File: src/rtl/fb_bunch_sequencer.sv
// Bunch-by-bunch feedback store sequencer: store window, bunch strobes, charge coefficients.
// Optional overflow tracking compiled in with FB_SEQ_OFLOW_TRACK_EN.
module fb_bunch_sequencer (
   input  logic               clk,
   input  logic               rst,
   input  logic               trig,
   input  logic [1:0]         n_bunch,
   input  logic [7:0]         bunch_spacing,
   input  logic [11:0]        store_len,
   input  logic               fb_en_in,
   input  logic signed [20:0] charge_k0,
   input  logic signed [20:0] charge_k1,
   input  logic signed [20:0] charge_k2,
   input  logic               dsp_oflow,
   output logic               store_strb,
   output logic               bunch_strb,
   output logic               delay_en,
   output logic               fb_en,
   output logic signed [20:0] charge_out,
   output logic               busy,
   output logic               done,
   output logic [2:0]         oflow_flags
);

   typedef enum logic [1:0] {
      IDLE,
      STORE,
      CLEAR,
      DONE
   } state_t;

   state_t             state_q;
   logic [1:0]         n_q;
   logic [7:0]         s_q;
   logic [12:0]        len_q;
   logic [12:0]        last_q;
   logic               fb_q;
   logic signed [20:0] k0_q;
   logic signed [20:0] k1_q;
   logic signed [20:0] k2_q;
   logic [12:0]        t_q;
   logic [12:0]        bt_q;
   logic [1:0]         bc_q;
   logic               clr_q;

   logic               store_q;
   logic               bstrb_q;
   logic               dly_q;
   logic               fben_q;
   logic signed [20:0] chg_q;
   logic               busy_q;
   logic               done_q;

   logic [1:0]         n_eff;
   logic [7:0]         s_eff;
   logic [12:0]        tail;
   logic [12:0]        last_eff;
   logic [12:0]        span;
   logic [12:0]        len_eff;
   logic [12:0]        t_d;
   logic               strb_hit;
   logic               chg_hit;
   logic signed [20:0] chg_sel;

   // Effective configuration derived from the live inputs at capture time.
   always_comb begin
      n_eff = (n_bunch == 2'd0) ? 2'd1 : n_bunch;
      s_eff = (bunch_spacing < 8'd8) ? 8'd8 : bunch_spacing;
      unique case (n_eff)
         2'd2:    tail = {5'd0, s_eff};
         2'd3:    tail = {4'd0, s_eff, 1'b0};
         default: tail = 13'd0;
      endcase
      last_eff = 13'd4 + tail;
      span     = last_eff + 13'd16;
      len_eff  = ({1'b0, store_len} > span) ? {1'b0, store_len} : span;
   end

   // Strobe fires when the next t reaches bt_q; the coefficient loads one cycle earlier.
   always_comb begin
      t_d      = t_q + 13'd1;
      strb_hit = (t_d == bt_q) && (bc_q < n_q);
      chg_hit  = ((t_d + 13'd1) == bt_q) && (bc_q < n_q);
      unique case (bc_q)
         2'd0:    chg_sel = k0_q;
         2'd1:    chg_sel = k1_q;
         default: chg_sel = k2_q;
      endcase
   end

   always_ff @(posedge clk) begin
      if (rst) begin
         state_q <= IDLE;
         n_q     <= 2'd0;
         s_q     <= 8'd0;
         len_q   <= 13'd0;
         last_q  <= 13'd0;
         fb_q    <= 1'b0;
         k0_q    <= '0;
         k1_q    <= '0;
         k2_q    <= '0;
         t_q     <= 13'd0;
         bt_q    <= 13'd0;
         bc_q    <= 2'd0;
         clr_q   <= 1'b0;
         store_q <= 1'b0;
         bstrb_q <= 1'b0;
         dly_q   <= 1'b0;
         fben_q  <= 1'b0;
         chg_q   <= '0;
         busy_q  <= 1'b0;
         done_q  <= 1'b0;
      end else begin
         unique case (state_q)
            IDLE: begin
               bstrb_q <= 1'b0;
               done_q  <= 1'b0;
               if (trig) begin
                  state_q <= STORE;
                  n_q     <= n_eff;
                  s_q     <= s_eff;
                  len_q   <= len_eff;
                  last_q  <= last_eff;
                  fb_q    <= fb_en_in;
                  k0_q    <= charge_k0;
                  k1_q    <= charge_k1;
                  k2_q    <= charge_k2;
                  t_q     <= 13'd0;
                  bt_q    <= 13'd4;
                  bc_q    <= 2'd0;
                  store_q <= 1'b1;
                  dly_q   <= (n_eff != 2'd1);
                  fben_q  <= fb_en_in;
                  busy_q  <= 1'b1;
               end
            end
            STORE: begin
               if (t_q == len_q - 13'd1) begin
                  state_q <= CLEAR;
                  clr_q   <= 1'b0;
                  store_q <= 1'b0;
                  bstrb_q <= 1'b0;
                  dly_q   <= 1'b0;
               end else begin
                  t_q     <= t_d;
                  bstrb_q <= strb_hit;
                  if (strb_hit) begin
                     bt_q <= bt_q + {5'd0, s_q};
                     bc_q <= bc_q + 2'd1;
                  end
                  if (chg_hit) begin
                     chg_q <= chg_sel;
                  end
                  // Last bunch starts at last_q and never forwards its result.
                  dly_q <= (n_q != 2'd1) && (t_d < last_q);
               end
            end
            CLEAR: begin
               clr_q <= 1'b1;
               if (clr_q) begin
                  state_q <= DONE;
                  done_q  <= 1'b1;
                  fben_q  <= 1'b0;
               end
            end
            DONE: begin
               state_q <= IDLE;
               done_q  <= 1'b0;
               busy_q  <= 1'b0;
            end
            default: begin
               state_q <= IDLE;
            end
         endcase
      end
   end

   assign store_strb = store_q;
   assign bunch_strb = bstrb_q;
   assign delay_en   = dly_q;
   assign fb_en      = fben_q;
   assign charge_out = chg_q;
   assign busy       = busy_q;
   assign done       = done_q;

`ifdef FB_SEQ_OFLOW_TRACK_EN
   logic [2:0]  flags_q;
   logic [2:0]  win;
   logic [12:0] w0;
   logic [12:0] w1;
   logic [12:0] w2;

   // Window for bunch k spans strobe time +3 .. +6.
   always_comb begin
      w0     = 13'd7;
      w1     = 13'd7 + {5'd0, s_q};
      w2     = 13'd7 + {4'd0, s_q, 1'b0};
      win[0] = (t_q >= w0) && (t_q <= w0 + 13'd3);
      win[1] = (n_q >= 2'd2) && (t_q >= w1) && (t_q <= w1 + 13'd3);
      win[2] = (n_q == 2'd3) && (t_q >= w2) && (t_q <= w2 + 13'd3);
   end

   always_ff @(posedge clk) begin
      if (rst) begin
         flags_q <= 3'b000;
      end else if ((state_q == IDLE) && trig) begin
         flags_q <= 3'b000;
      end else if ((state_q == STORE) && dsp_oflow) begin
         flags_q <= flags_q | win;
      end
   end

   assign oflow_flags = flags_q;
`else
   logic unused_oflow;
   assign unused_oflow = dsp_oflow;
   assign oflow_flags  = 3'b000;
`endif

endmodule

File: config.mk
export PLATFORM = asap7
export DESIGN_NAME = fb_bunch_sequencer
export DESIGN_NICKNAME = d
export VERILOG_FILES = /design/src/rtl/fb_bunch_sequencer.sv
export SDC_FILE = /design/constraint.sdc
export NUM_CORES = 1
export LEC_CHECK = 0
export BUFFER_PORTS_ARGS = -buffer_cell BUFx2_ASAP7_75t_R
export CAP_MARGIN = 20
export CORE_AREA = 1 1 17.3 17.5
export CORNER = BC
export DETAILED_ROUTE_END_ITERATION = 7
export DIE_AREA = 0 0 18.3 18.5
export PLACE_DENSITY = 0.75
export SYNTH_ARGS = -nofsm -noshare
export SYNTH_HDL_FRONTEND = slang
export SYNTH_SLANG_ARGS = --single-unit
File: constraint.sdc
# times in ps, capacitances in fF
create_clock -name clk -period 470 [get_ports clk]
set_clock_uncertainty 10 [all_clocks]
set_input_delay 23.5 -clock clk [delete_from_list [all_inputs] [get_ports clk]]
set_output_delay 23.5 -clock clk [all_outputs]
set_load 2 [all_outputs]
# ---- Yosys cells after proc, flatten, opt, wreduce, memory -nomap -nowiden
# Index checks and enable logic that the tools add are counted.
dict set report word_totals {
  regBits 157
  in_bits 90
  output_inout_bits 30
}
dict set report op_classes {
  add_sub_neg 7
  magnitude_cmp 4
  n_eq_ne 16
  muxes 35
  bitwise_logic 1
  n_reduce_logical 23
}
# op n
set op_table {}
lappend op_table {{13-bit 2-to-1 mux} 6}
lappend op_table {{13-bit one-hot mux with 2 select lines} 2}
lappend op_table {{21-bit one-hot mux with 2 select lines} 1}
lappend op_table {{13-bit equality test} 3}
lappend op_table {{13-bit by 1-bit adder with 13-bit output, second input constant} 2}
lappend op_table {{9-bit one-hot mux with 2 select lines} 1}
lappend op_table {{3-bit AND reduction} 5}
lappend op_table {{2-bit 2-to-1 mux} 7}
lappend op_table {{1-bit one-hot mux with 2 select lines} 7}
lappend op_table {{13-bit by 5-bit adder with 13-bit output, second input constant} 1}
lappend op_table {{13-bit by 8-bit adder with 13-bit output} 1}
lappend op_table {{3-bit by 13-bit adder with 13-bit output, first input constant} 1}
lappend op_table {{12-bit by 13-bit > comparator with 1-bit output} 1}
lappend op_table {{13-bit < comparator} 1}
lappend op_table {{13-bit by 1-bit subtractor with 13-bit output, second input constant} 1}
lappend op_table {{2-bit != test, second input constant} 5}
lappend op_table {{2-bit AND reduction} 5}
lappend op_table {{2-bit nonzero test} 5}
lappend op_table {{2-bit equality test, second input constant} 4}
lappend op_table {{8-bit by 4-bit < comparator with 1-bit output, second input constant} 1}
lappend op_table {{1-bit 2-to-1 mux} 8}
lappend op_table {{8-bit 2-to-1 mux} 1}
lappend op_table {{2-bit one-hot mux with 4 select lines} 1}
lappend op_table {{2-bit logical NOT} 3}
lappend op_table {{other kinds (9)} 13}

# ---- Logic depth before layout (Yosys ltp)
# Gate-level depths: netlist (run 1).
dict set report depth {
  ltp_word 8
  ltp_mapped 13
  ltp_nobuf 12
}

# ---- Least setup slack after synthesis (run 1)
# No wires, ideal clock.
dict set report synth_timing {
  path_kind {register to register}
  from {register t_q[3]}
  to {register bt_q[10]}
  arrival_ps 347.4
  required_time_ps 444.7
  slack_ps 97.3
  path_stages_with_launch 13
  period_less_slack_ps 372.7
  cell_sequence {DFFHQNx1 > BUFx6f > OR5x2 > OR5x2 > OR3x1 > XOR2x2 > XOR2x2 > AND5x1 > OAI21x1 > BUFx2 > OR4x1 > NAND2x1 > AND3x1}
}
dict set report synth_between {
  elab_chain_cells 5
}
# element line_no
set synth_lines {}
lappend synth_lines {{from (decl)} 41} ;# logic [12:0] t_q;
lappend synth_lines {{from (signal assigned)} 145} ;# t_q <= t_d;
lappend synth_lines {{13-bit by 1-bit adder with 13-bit output} 81} ;# t_d = t_q + 13'd1;
lappend synth_lines {{13-bit equality test} 82} ;# strb_hit = (t_d == bt_q) && (bc_q < n_q);
lappend synth_lines {{1-bit logical AND} 82}
lappend synth_lines {{2-bit != test (no line)} n/a}
lappend synth_lines {{4-bit AND reduction (no line) *} n/a}
lappend synth_lines {{to (signal assigned)} 148} ;# bt_q <= bt_q + {5'd0, s_q};
lappend synth_lines {{to (decl)} 42} ;# logic [12:0] bt_q;
# Every way passes the cells marked *; elsewhere a longest branch is shown, timed or not.
# A chain may end at the register's enable or synchronous reset.

# ---- Worst setup path in the final report (run 1)
dict set report layout_timing {
  from {register t_q[1]}
  to {register chg_q[12], in the netlist charge_out[12]}
}
dict set report layout_between {
  elab_chain_cells 5
}
# element line_no
set layout_lines {}
lappend layout_lines {{13-bit by 1-bit adder with 13-bit output} 81}
lappend layout_lines {{13-bit by 1-bit adder with 13-bit output} 83} ;# chg_hit = ((t_d + 13'd1) == bt_q) && (bc_q < n_q);
lappend layout_lines {{13-bit equality test} 83}
lappend layout_lines {{1-bit logical AND} 83}
lappend layout_lines {{3-bit AND reduction (no line) *} n/a}
lappend layout_lines {{to (signal assigned)} 152} ;# chg_q <= chg_sel;
lappend layout_lines {{to (decl)} 50} ;# logic signed [20:0] chg_q;
# Marks and branches as above.

==> reports/metrics.yaml, run 1 <==
status: "completed"
diodes: 0
final-max-slew-violation-count: 0
required_ps: 520
synth_area_um2: 130
setup_viol: 0
critPathKind: "flop to flop"
worstHoldEndpoint: "k2_q[0]$_SDFFE_PP0P_"
dr.pass1.iters: 4
ff2ff_path_depth: 10
ir_drop_uv: 3830
start_kind: "flop"
worst_setup_path_end_kind: "flop"
min_period_ps: 414
vias: 10859
clkLatencyLatePin_ps: 64
num_io_pins: 120
n_fill_cell: 1167
io_buffers: 115
final_cells: 1515
yosysTopAreaCellShare_pct: 34.2
grt_pass1_wl_mm: 4.63
clock_sinks: 153
synth.area.top_cells: "DFFHQNx1, AO22x1, XNOR2x2"
cts_hold_buffers: 244
core_um2: 263
pre_cts_slack_ps: 60.8
finalSetupTns_ps: 0
wl_m2_mm: 1.11
dp.cells: 1184
route.m4.wl_um: 272
min_period_over_period_pct: 88.0
drtIter0Drc: 301
ys_warn_count: 1
rows: 60
die_h_um: 18.5
dpl.hpwl_mm: 1.86
wire_per_inst_um: 2.05
setup_ws_ps: 56.5
synth_cell_types: 47
min_path_cells: 5
hp-class: "input pin to flop"
via_per_inst: 7.17
cts_setup_buffers: 0
ys_seq_area_share_pct: 34.2
seqCellArea_um2: 44.6
wl_m3_mm: 1.58
r2r-start: "t_q[1]$_SDFFE_PP0P_"
drive_above_1_share_pct: 49.0
syn_area_per_cell_um2: 0.129
synth_cells: 1012
hold_viol: 0
first_global_vias: 9844
htreeDepth: 4
cap_violations: 0
synth_async_sr_flop_share_pct: 0
relSlewSlack_pct: 24.7
p_leak_uw: 0.104
clk_pin_slew_worst_paths_ps: 14
r2r_setup_slack_ps: 56
cp.arrival_ps: 463
finalWeightedCongestion: 0.552
cts_made_buffers: 17
rsz0062_at_grt: "no"
grt_overflow: 0
initial_utilization_pct: 49.5
critPathMaxFanout: 21
layout.nets: 1476
drc_errors: 0
design.die.area_um2: 339
holdWs_ps: 0.0712
multi_input_area_um2: 73.0
grtUsageTotal_pct: 10.3
wirelength_mm: 3.11
clock_path_buffers: 2
reg2reg_to: "charge_out[12]$_SDFFE_PP0P_"
min_from: "charge_k2[0]"
cts_root_buf: "BUFx4"
yosysTopAreaCell: "DFFHQNx1"
synth-seq-cells: 153
cts_tree: "done"
ant_nets: 0
cts_resized: 0
die_w_um: 18.3
grt_max_degree: 94
synth_flop_cell: "DFFHQNx1"
max_freq_mhz: 2420
worst_slew_pin_slew_ps: 241
syn_to_final_growth_pct: 26.6
power_density_nw_per_um2: 8360
==> cells in the mapped netlist, types with 6 or more instances <==
| library cell | n |
|---|---|
| XNOR2x2 | 48 |
| OAI22x1 | 15 |
| AO21x1 | 28 |
| BUFx2 | 59 |
| OA21x2 | 32 |
| AND5x1 | 8 |
| NAND2x1 | 58 |
| BUFx3 | 6 |
| OR5x1 | 9 |
| XOR2x2 | 21 |
| OAI21x1 | 15 |
| NOR2x1 | 56 |
| AND3x1 | 29 |
| AND2x2 | 23 |
| OR3x1 | 58 |
| AOI21x1 | 12 |
| AO22x1 | 72 |
| OA211x2 | 53 |
| INVx1 | 142 |
| OR2x2 | 12 |
| DFFHQNx1 | 153 |
| AO32x1 | 9 |
| OR4x1 | 7 |
| AND4x1 | 19 |
| MAJx2 | 13 |
==> kinds of logic (layout without fill, tap and decap cells) <==
family                   Yosys count  in the layout  share of synthesized area, %
adder cells (fa/ha/maj)           17             17                          1.93
XOR/XNOR                          70             70                          8.62
flip-flops                       153            153                          34.2
buffers and inverters            218            599                          9.73
AND/OR/NAND/NOR                  300            300                          21.7
other                              1              3                        0.0335
AO/OA/AOI/OAI                    253            253                          23.8
==> where the power goes <==
part	internal, µW	switching, µW
combinational	174	144
clock	256	238
sequential	540	27.6
total	970	409
==> layer usage <==
layer  vias up  part of all wire [%]  global-route usage (%)
M1        4216                     -                       -
M2        5826                    36                    22.8
M3         680                    51                    21.4
M4         137                   8.7                    2.09
M5           0                   4.9                    3.64
M6           0                     0                       0
M7           -                     0                       0
==> cell usage in the layout, fill, tap and decap left out, types with 16 or more instances in the layout <==
| master | instances |
|---|---|
| XOR2x2 | 21 |
| AND2x2 | 23 |
| OA21x2 | 32 |
| NOR2x1 | 56 |
| BUFx2 | 415 |
| AND4x1 | 19 |
| AO21x1 | 28 |
| NAND2x1 | 58 |
| INVx1 | 142 |
| AND3x1 | 29 |
| OA211x2 | 53 |
| BUFx10 | 16 |
| XNOR2x2 | 48 |
| AO22x1 | 72 |
| OR3x1 | 58 |
| DFFHQNx1 | 153 |
==> stage by stage <==
stage                     power (µW)  util, %  area, µm²
after floorplan                  797        -        130
after global placement           830     52.0        137
after detailed placement         832     52.0        137
after CTS                       1360     61.2        161
after global routing            1410     62.7        165
final                           1380     62.7        165
==> worst max-delay path by stage <==
stage | from | endpoint | slack (ps) | cells after the start
5_1_grt | t_q[1]$_SDFFE_PP0P_ | charge_out[1]$_SDFFE_PP0P_ | 48 | 10
6_report | t_q[1]$_SDFFE_PP0P_ | charge_out[12]$_SDFFE_PP0P_ | 56 | 10
2_1_floorplan | t_q[3]$_SDFFE_PP0P_ | bt_q[10]$_SDFFE_PP0P_ | 97 | 12
3_5_place_dp | t_q[1]$_SDFFE_PP0P_ | charge_out[5]$_SDFFE_PP0P_ | 61 | 10
3_3_place_gp | t_q[1]$_SDFFE_PP0P_ | charge_out[5]$_SDFFE_PP0P_ | 63 | 10
4_1_cts | t_q[1]$_SDFFE_PP0P_ | charge_out[12]$_SDFFE_PP0P_ | 65 | 10
==> cell type report <==
type / count / area share [%]
Tie cell: 3 / 0.0795
Clock inverter: 13 / 1.53
Tap cell: 120 / 2.12
Clock buffer: 19 / 2.35
Timing Repair Buffer: 425 / 18.9
Inverter: 142 / 3.76
Sequential cell: 153 / 27.0
Multi-Input combinational cell: 640 / 44.3
==> critical path, stage by stage (launching register included) <==
cell and delay (ps):
DFFHQNx1 61, OR5x2 54, OR5x2 45, OR3x1 24, XOR2x2 29, XOR2x2 28, XOR2x2 20, OR3x2 25
OR3x2 48, OR3x1 32, OA211x2 27
==> registers in the layout, summed over array words and instances, names as in the netlist, 8 cells and up <==
name,flops
charge_out,21
k0_q,21
k1_q,21
k2_q,21
bt_q,13
t_q,13
len_q,12
last_q,10
s_q,8
(Power assumes the default switching activity.)
==> inputs of run 2 (changes only) <==
- PLACE_DENSITY: 0.75 -> 0.71
==> run 2 against run 1 <==
Net effect: count of clock-buffer cells in the layout is 4 higher; hold slack better by 0.16 ps; non-clock buffer count is 2 higher; total power is 5.0% higher; combinational power hardly changed.
==> reports/metrics.yaml, run 2 (same netlist as run 1, synthesis figures left out) <==
layout.nets: 1478  # +0.14%
final_common_cell: "BUFx2"
p_leak_uw: 0.106  # +1.1%
wire_per_inst_um: 2.02  # -1.5%
drc_errors: 0  # unchanged
cts_setup_buffers: 0  # unchanged
clk_pin_slew_worst_paths_ps: 13  # about the same
first_global_vias: 9595  # -2.5%
critPathMaxFanout: 21  # unchanged
finalSetupTns_ps: 0  # unchanged
drtIter0Drc: 169  # -44%
grt_max_degree: 74  # -21%
rows: 60  # unchanged
num_io_pins: 120  # unchanged
cts_made_buffers: 17  # unchanged
core_um2: 263  # unchanged
setup_viol: 0  # unchanged
via_per_inst: 7.00  # -2.3%
diodes: 0  # unchanged
status: "completed"
crit_top_cell: "XOR2x2"
clock_sinks: 153  # unchanged
start_kind: "flop"
cts_root_buf: "BUFx4"
cts_tree: "done"
wirelength_mm: 3.06  # -1.4%
min_period_ps: 409  # -4.07 ps
finalWeightedCongestion: 0.566  # +2.5%
required_ps: 522  # +2 ps
syn_to_final_growth_pct: 26.9
vias: 10616  # -2.2%
hold_viol: 0  # unchanged
ant_nets: 0  # unchanged
path_cells: "OR5x2 -> OR5x2 -> OR3x1 -> XOR2x2 -> XOR2x2 -> XOR2x2 -> OR3x2 -> OR3x2 -> OR3x1 -> OA211x2"
critPathSlowestCell: "DFFHQNx1"
r2r_setup_slack_ps: 61  # +4 ps
mostFrequentLayoutCells: "BUFx2, DFFHQNx1, INVx1"
final-max-slew-violation-count: 0  # unchanged
critPathKind: "flop to flop"
die_h_um: 18.5  # unchanged
htreeDepth: 4  # unchanged
initial_utilization_pct: 49.5  # unchanged
max_freq_mhz: 2440  # +0.99%
grt_pass1_wl_mm: 4.56  # -1.7%
design.die.area_um2: 339  # unchanged
cap_violations: 0  # unchanged
clock_path_buffers: 2  # unchanged
drive_above_1_share_pct: 49.0  # about the same
worst_path_largest_cell_delay_ps: 61  # about the same
cp.arrival_ps: 461  # -2 ps
clkLatencyLatePin_ps: 64  # about the same
dpl.hpwl_mm: 1.86  # about the same
worst_slew_pin_slew_ps: 217  # -24.1 ps
io_buffers: 115  # unchanged
final_cells: 1516  # +0.066%
ir_drop_uv: 4090  # +6.9%
dr.pass1.iters: 5  # +1
dp.cells: 1183  # -0.084%
die_w_um: 18.3  # unchanged
min_period_over_period_pct: 87.1  # -0.87 points
rsz0062_at_grt: "no"
worst_setup_path_end_kind: "flop"
relSlewSlack_pct: 32.3  # +7.5 points
grtUsageTotal_pct: 10.2  # -0.11 points
power_density_nw_per_um2: 8750  # +4.7%
hp-class: "input pin to flop"
grt_overflow: 0  # unchanged
## run 2: final timing paths
kind,endpoint,from,depth (start not counted)
max,charge_out[7]$_SDFFE_PP0P_,t_q[1]$_SDFFE_PP0P_,10
min,bt_q[7]$_SDFFE_PP0P_,rst,3
max reg2reg,charge_out[7]$_SDFFE_PP0P_,t_q[1]$_SDFFE_PP0P_,10
min reg2reg,last_q[3]$_SDFFE_PP0P_,last_q[3]$_SDFFE_PP0P_,1
## run 2: power by group
part	internal, µW	switching (µW)	leakage, µW
clock	336	227	0.00596
sequential	540	27.7	0.0250
combinational	173	144	0.0746
total	1050	399	0.106
## run 2: stage by stage
| stage | hold WS (ps) | cell area (µm²) | total power (µW) | utilization (%) | setup slack (ps) |
|---|---|---|---|---|---|
| 4_1_cts | -4.69 | 161 | 1430 | 61.2 | 66.1 |
| 2_1_floorplan | 15.8 | 130 | 797 | - | 97.3 |
| 3_3_place_gp | 24.6 | 137 | 830 | 52.0 | 61.0 |
| 5_1_grt | -0.813 | 165 | 1480 | 62.9 | 57.3 |
| 6_report | 0.236 | 165 | 1450 | 62.9 | 60.6 |
| 3_5_place_dp | 24.8 | 137 | 832 | 52.0 | 60.6 |
## run 2: final cells by class
cell class | count | area (µm²)
sequential | 153 | 44.6
timing repair buffer | 427 | 31.3
clock inverter | 8 | 1.40
multi-input combinational | 640 | 73.0
clock buffer | 23 | 5.26
fill | 1249 | 97.8
inverter | 142 | 6.21
tie | 3 | 0.131
tap | 120 | 3.50
## run 2: metal layers
layer | track usage (%) | vias up | routed length (µm)
M3 | 20.7 | 591 | 1550
M6 | 0 | 0 | 0
M4 | 2.65 | 103 | 246
M2 | 23.3 | 5701 | 1150
M7 | 0 | - | 0
M5 | 2.89 | 2 | 125
M1 | - | 4219 | -
## run 2: worst max-delay path: cells and delay by family (launching register included)
kind                      cells  cell delay, ps
DFF                           1              61
AOI/OAI and AO/OA             1              26
and+or+nand+nor               6             228
xor gates and xnor gates      3              75
## run 2: repair_timing
action	in CTS	in global routing
resized for setup	0	0
hold buffers	244	58
hold endpoints to repair	105	58
setup endpoints to repair	0	0
==> inputs of run 3 (changes only) <==
- CORE_AREA: 1 1 17.3 17.5 -> 1 1 22.4 22.6
- DIE_AREA: 0 0 18.3 18.5 -> 0 0 23.4 23.6
- PLACE_DENSITY: 0.71 -> not set
==> run 3 against run 2 <==
Net effect: setup slack better by 5.0 ps; sequential power about the same; combinational power down 3%; global-route usage down 3.4 points; first-iteration DRC count up 16%; sequential share of layout area about the same; sequential cell count unchanged.
==> reports/metrics.yaml, run 3 (same netlist as run 1, synthesis figures left out) <==
status: "completed"
r2r-start: "t_q[3]$_SDFFE_PP0P_"
num_io_pins: 120  # unchanged
r2r_setup_slack_ps: 66  # +5 ps
hp-class: "input pin to flop"
m4_usage_pct: 1.68  # -0.96 points
rsz0062_at_grt: "no"
power_uw: 1560  # +7.4%
wire_per_inst_um: 2.08  # +3.0%
reg2reg_to: "charge_out[3]$_SDFFE_PP0P_"
initial_utilization_pct: 28.7  # -21 points
netSwitchingPower_uw: 437  # +9.4%
cts_tree: "done"
clk_pin_slew_worst_paths_ps: 11  # -2 ps
worstSetupStartpoint: "t_q[3]$_SDFFE_PP0P_"
grtUsageTotal_pct: 6.74  # -3.4 points
dr.pass1.iters: 3  # -2
core_um2: 455  # +73%
p_comb_share_pct: 19.8  # -2.1 points
ff2ff_path_depth: 10  # unchanged
final_common_cell: "BUFx2"
grt_busiest_layer: "M2"
worst_slew_pin_slew_ps: 179  # -38.1 ps
finalWeightedCongestion: 0.546  # -3.6%
min_period_over_period_pct: 86.0  # -1.1 points
wirelength_mm: 3.17  # +3.3%
p_leak_uw: 0.106  # +0.20%
hold_viol: 0  # unchanged
syn_to_final_growth_pct: 27.1
drive_above_1_share_pct: 47.8  # -1.2 points
n_fill_cell: 2087  # +67%
start_kind: "flop"
mostFrequentLayoutCells: "BUFx2, DFFHQNx1, INVx1"
worstHoldEndpoint: "k1_q[5]$_SDFFE_PP0P_"
dpl.hpwl_mm: 2.12  # +14%
finalSetupTns_ps: 0  # unchanged
layout.nets: 1444  # -2.3%
drtIter0Drc: 196  # +16%
swShare_pct: 28.1  # +0.51 points
drc_errors: 0  # unchanged
grt_pass1_wl_mm: 4.83  # +5.9%
design.die.area_um2: 552  # +63%
cts_root_buf: "BUFx8"
via_per_inst: 6.83  # -2.5%
required_ps: 516  # -6 ps
worst_setup_path_end_kind: "flop"
final-max-slew-violation-count: 0  # unchanged
grtUsagem2_pct: 15.6  # -7.7 points
htreeDepth: 4  # unchanged
min_period_ps: 404  # -5.00 ps
setup_viol: 0  # unchanged
cap_violations: 0  # unchanged
cp.arrival_ps: 450  # -11 ps
cts_setup_buffers: 0  # unchanged
min_from: "charge_k1[5]"
first_global_vias: 9606  # +0.11%
grt_max_degree: 74  # unchanged
p_clk_share_pct: 43.6  # +4.8 points
critPathMaxFanout: 21  # unchanged
power_density_nw_per_um2: 9380  # +7.2%
fin_util_pct: 36.4  # -26 points
grt_overflow: 0  # unchanged
intPower_uw: 1120  # +6.7%
die_w_um: 23.4  # +28%
min_path_cells: 5  # +2
io_buffers: 115  # unchanged
clkLatencyLatePin_ps: 62  # -2 ps
holdWs_ps: 0.892  # +0.656 ps
clock_path_buffers: 2  # unchanged
clock_sinks: 153  # unchanged
rows: 79  # +32%
critPathKind: "flop to flop"
max_freq_mhz: 2470  # +1.2%
power_frac_seq_pct: 36.5  # -2.7 points
vias: 10387  # -2.2%
ir_drop_uv: 4600  # +12%
grtUsagem3_pct: 13.6  # -7.0 points
diodes: 0  # unchanged
cts_made_buffers: 17  # unchanged
relSlewSlack_pct: 44.2  # +12 points
die_h_um: 23.6  # +28%
ant_nets: 0  # unchanged
==> run 3: what timing repair did <==
| action | CTS | global route |
|---|---|---|
| hold buffers | 252 | 14 |
| gates resized for setup | 0 | 0 |
| endpoints found under the hold margin | 102 | 14 |
==> run 3: cell type report <==
cell class | instances | area, µm² | area share, %
tie cells | 3 | 0.131 | 0.0791
multi-input cells | 640 | 73.0 | 44.1
clock inverters | 12 | 2.06 | 1.24
well taps | 158 | 4.61 | 2.78
repair buffers | 393 | 28.8 | 17.4
clock buffers | 20 | 6.30 | 3.80
inverters | 142 | 6.21 | 3.75
flip-flops and latches | 153 | 44.6 | 26.9
==> run 3: per-layer routing <==
layer | vias to the layer above | routed length [µm]
M7 | - | 0
M6 | 0 | 0
M5 | 0 | 120
M4 | 106 | 199
M3 | 441 | 1550
M2 | 5688 | 1300
M1 | 4152 | -
==> run 3: worst max-delay path: stages, from the launching register on <==
cell and delay (ps):
DFFHQNx1 54, OR5x2 53, OR5x2 45, OR3x1 24
XOR2x2 29, XOR2x2 28, XOR2x2 20, OR3x2 25
OR3x2 48, OR3x1 30, OA211x2 26
==> run 3: stage by stage <==
stage	area (µm²)	setup slack [ps]	std cells
2_1_floorplan	130	97.3	1014
3_3_place_gp	138	66.6	1223
3_5_place_dp	138	65.9	1223
4_1_cts	165	68.2	1507
5_1_grt	166	57.7	1521
6_report	166	65.6	1521
==> run 3: power groups by stage <==
stage | combinational (µW) | clock [µW] | sequential, µW
finish | 309 | 679 | 568
global route | 323 | 700 | 570
CTS | 304 | 683 | 569
detailed placement | 249 | 0 | 583
global placement | 248 | 0 | 583
floorplan | 221 | 0 | 576
==> run 3: worst max-delay path by stage <==
stage / end / depth (start not counted)
3_5_place_dp: charge_out[3]$_SDFFE_PP0P_ / 10
2_1_floorplan: bt_q[10]$_SDFFE_PP0P_ / 12
6_report: charge_out[3]$_SDFFE_PP0P_ / 10
3_3_place_gp: charge_out[2]$_SDFFE_PP0P_ / 10
4_1_cts: charge_out[6]$_SDFFE_PP0P_ / 10
5_1_grt: charge_out[2]$_SDFFE_PP0P_ / 10
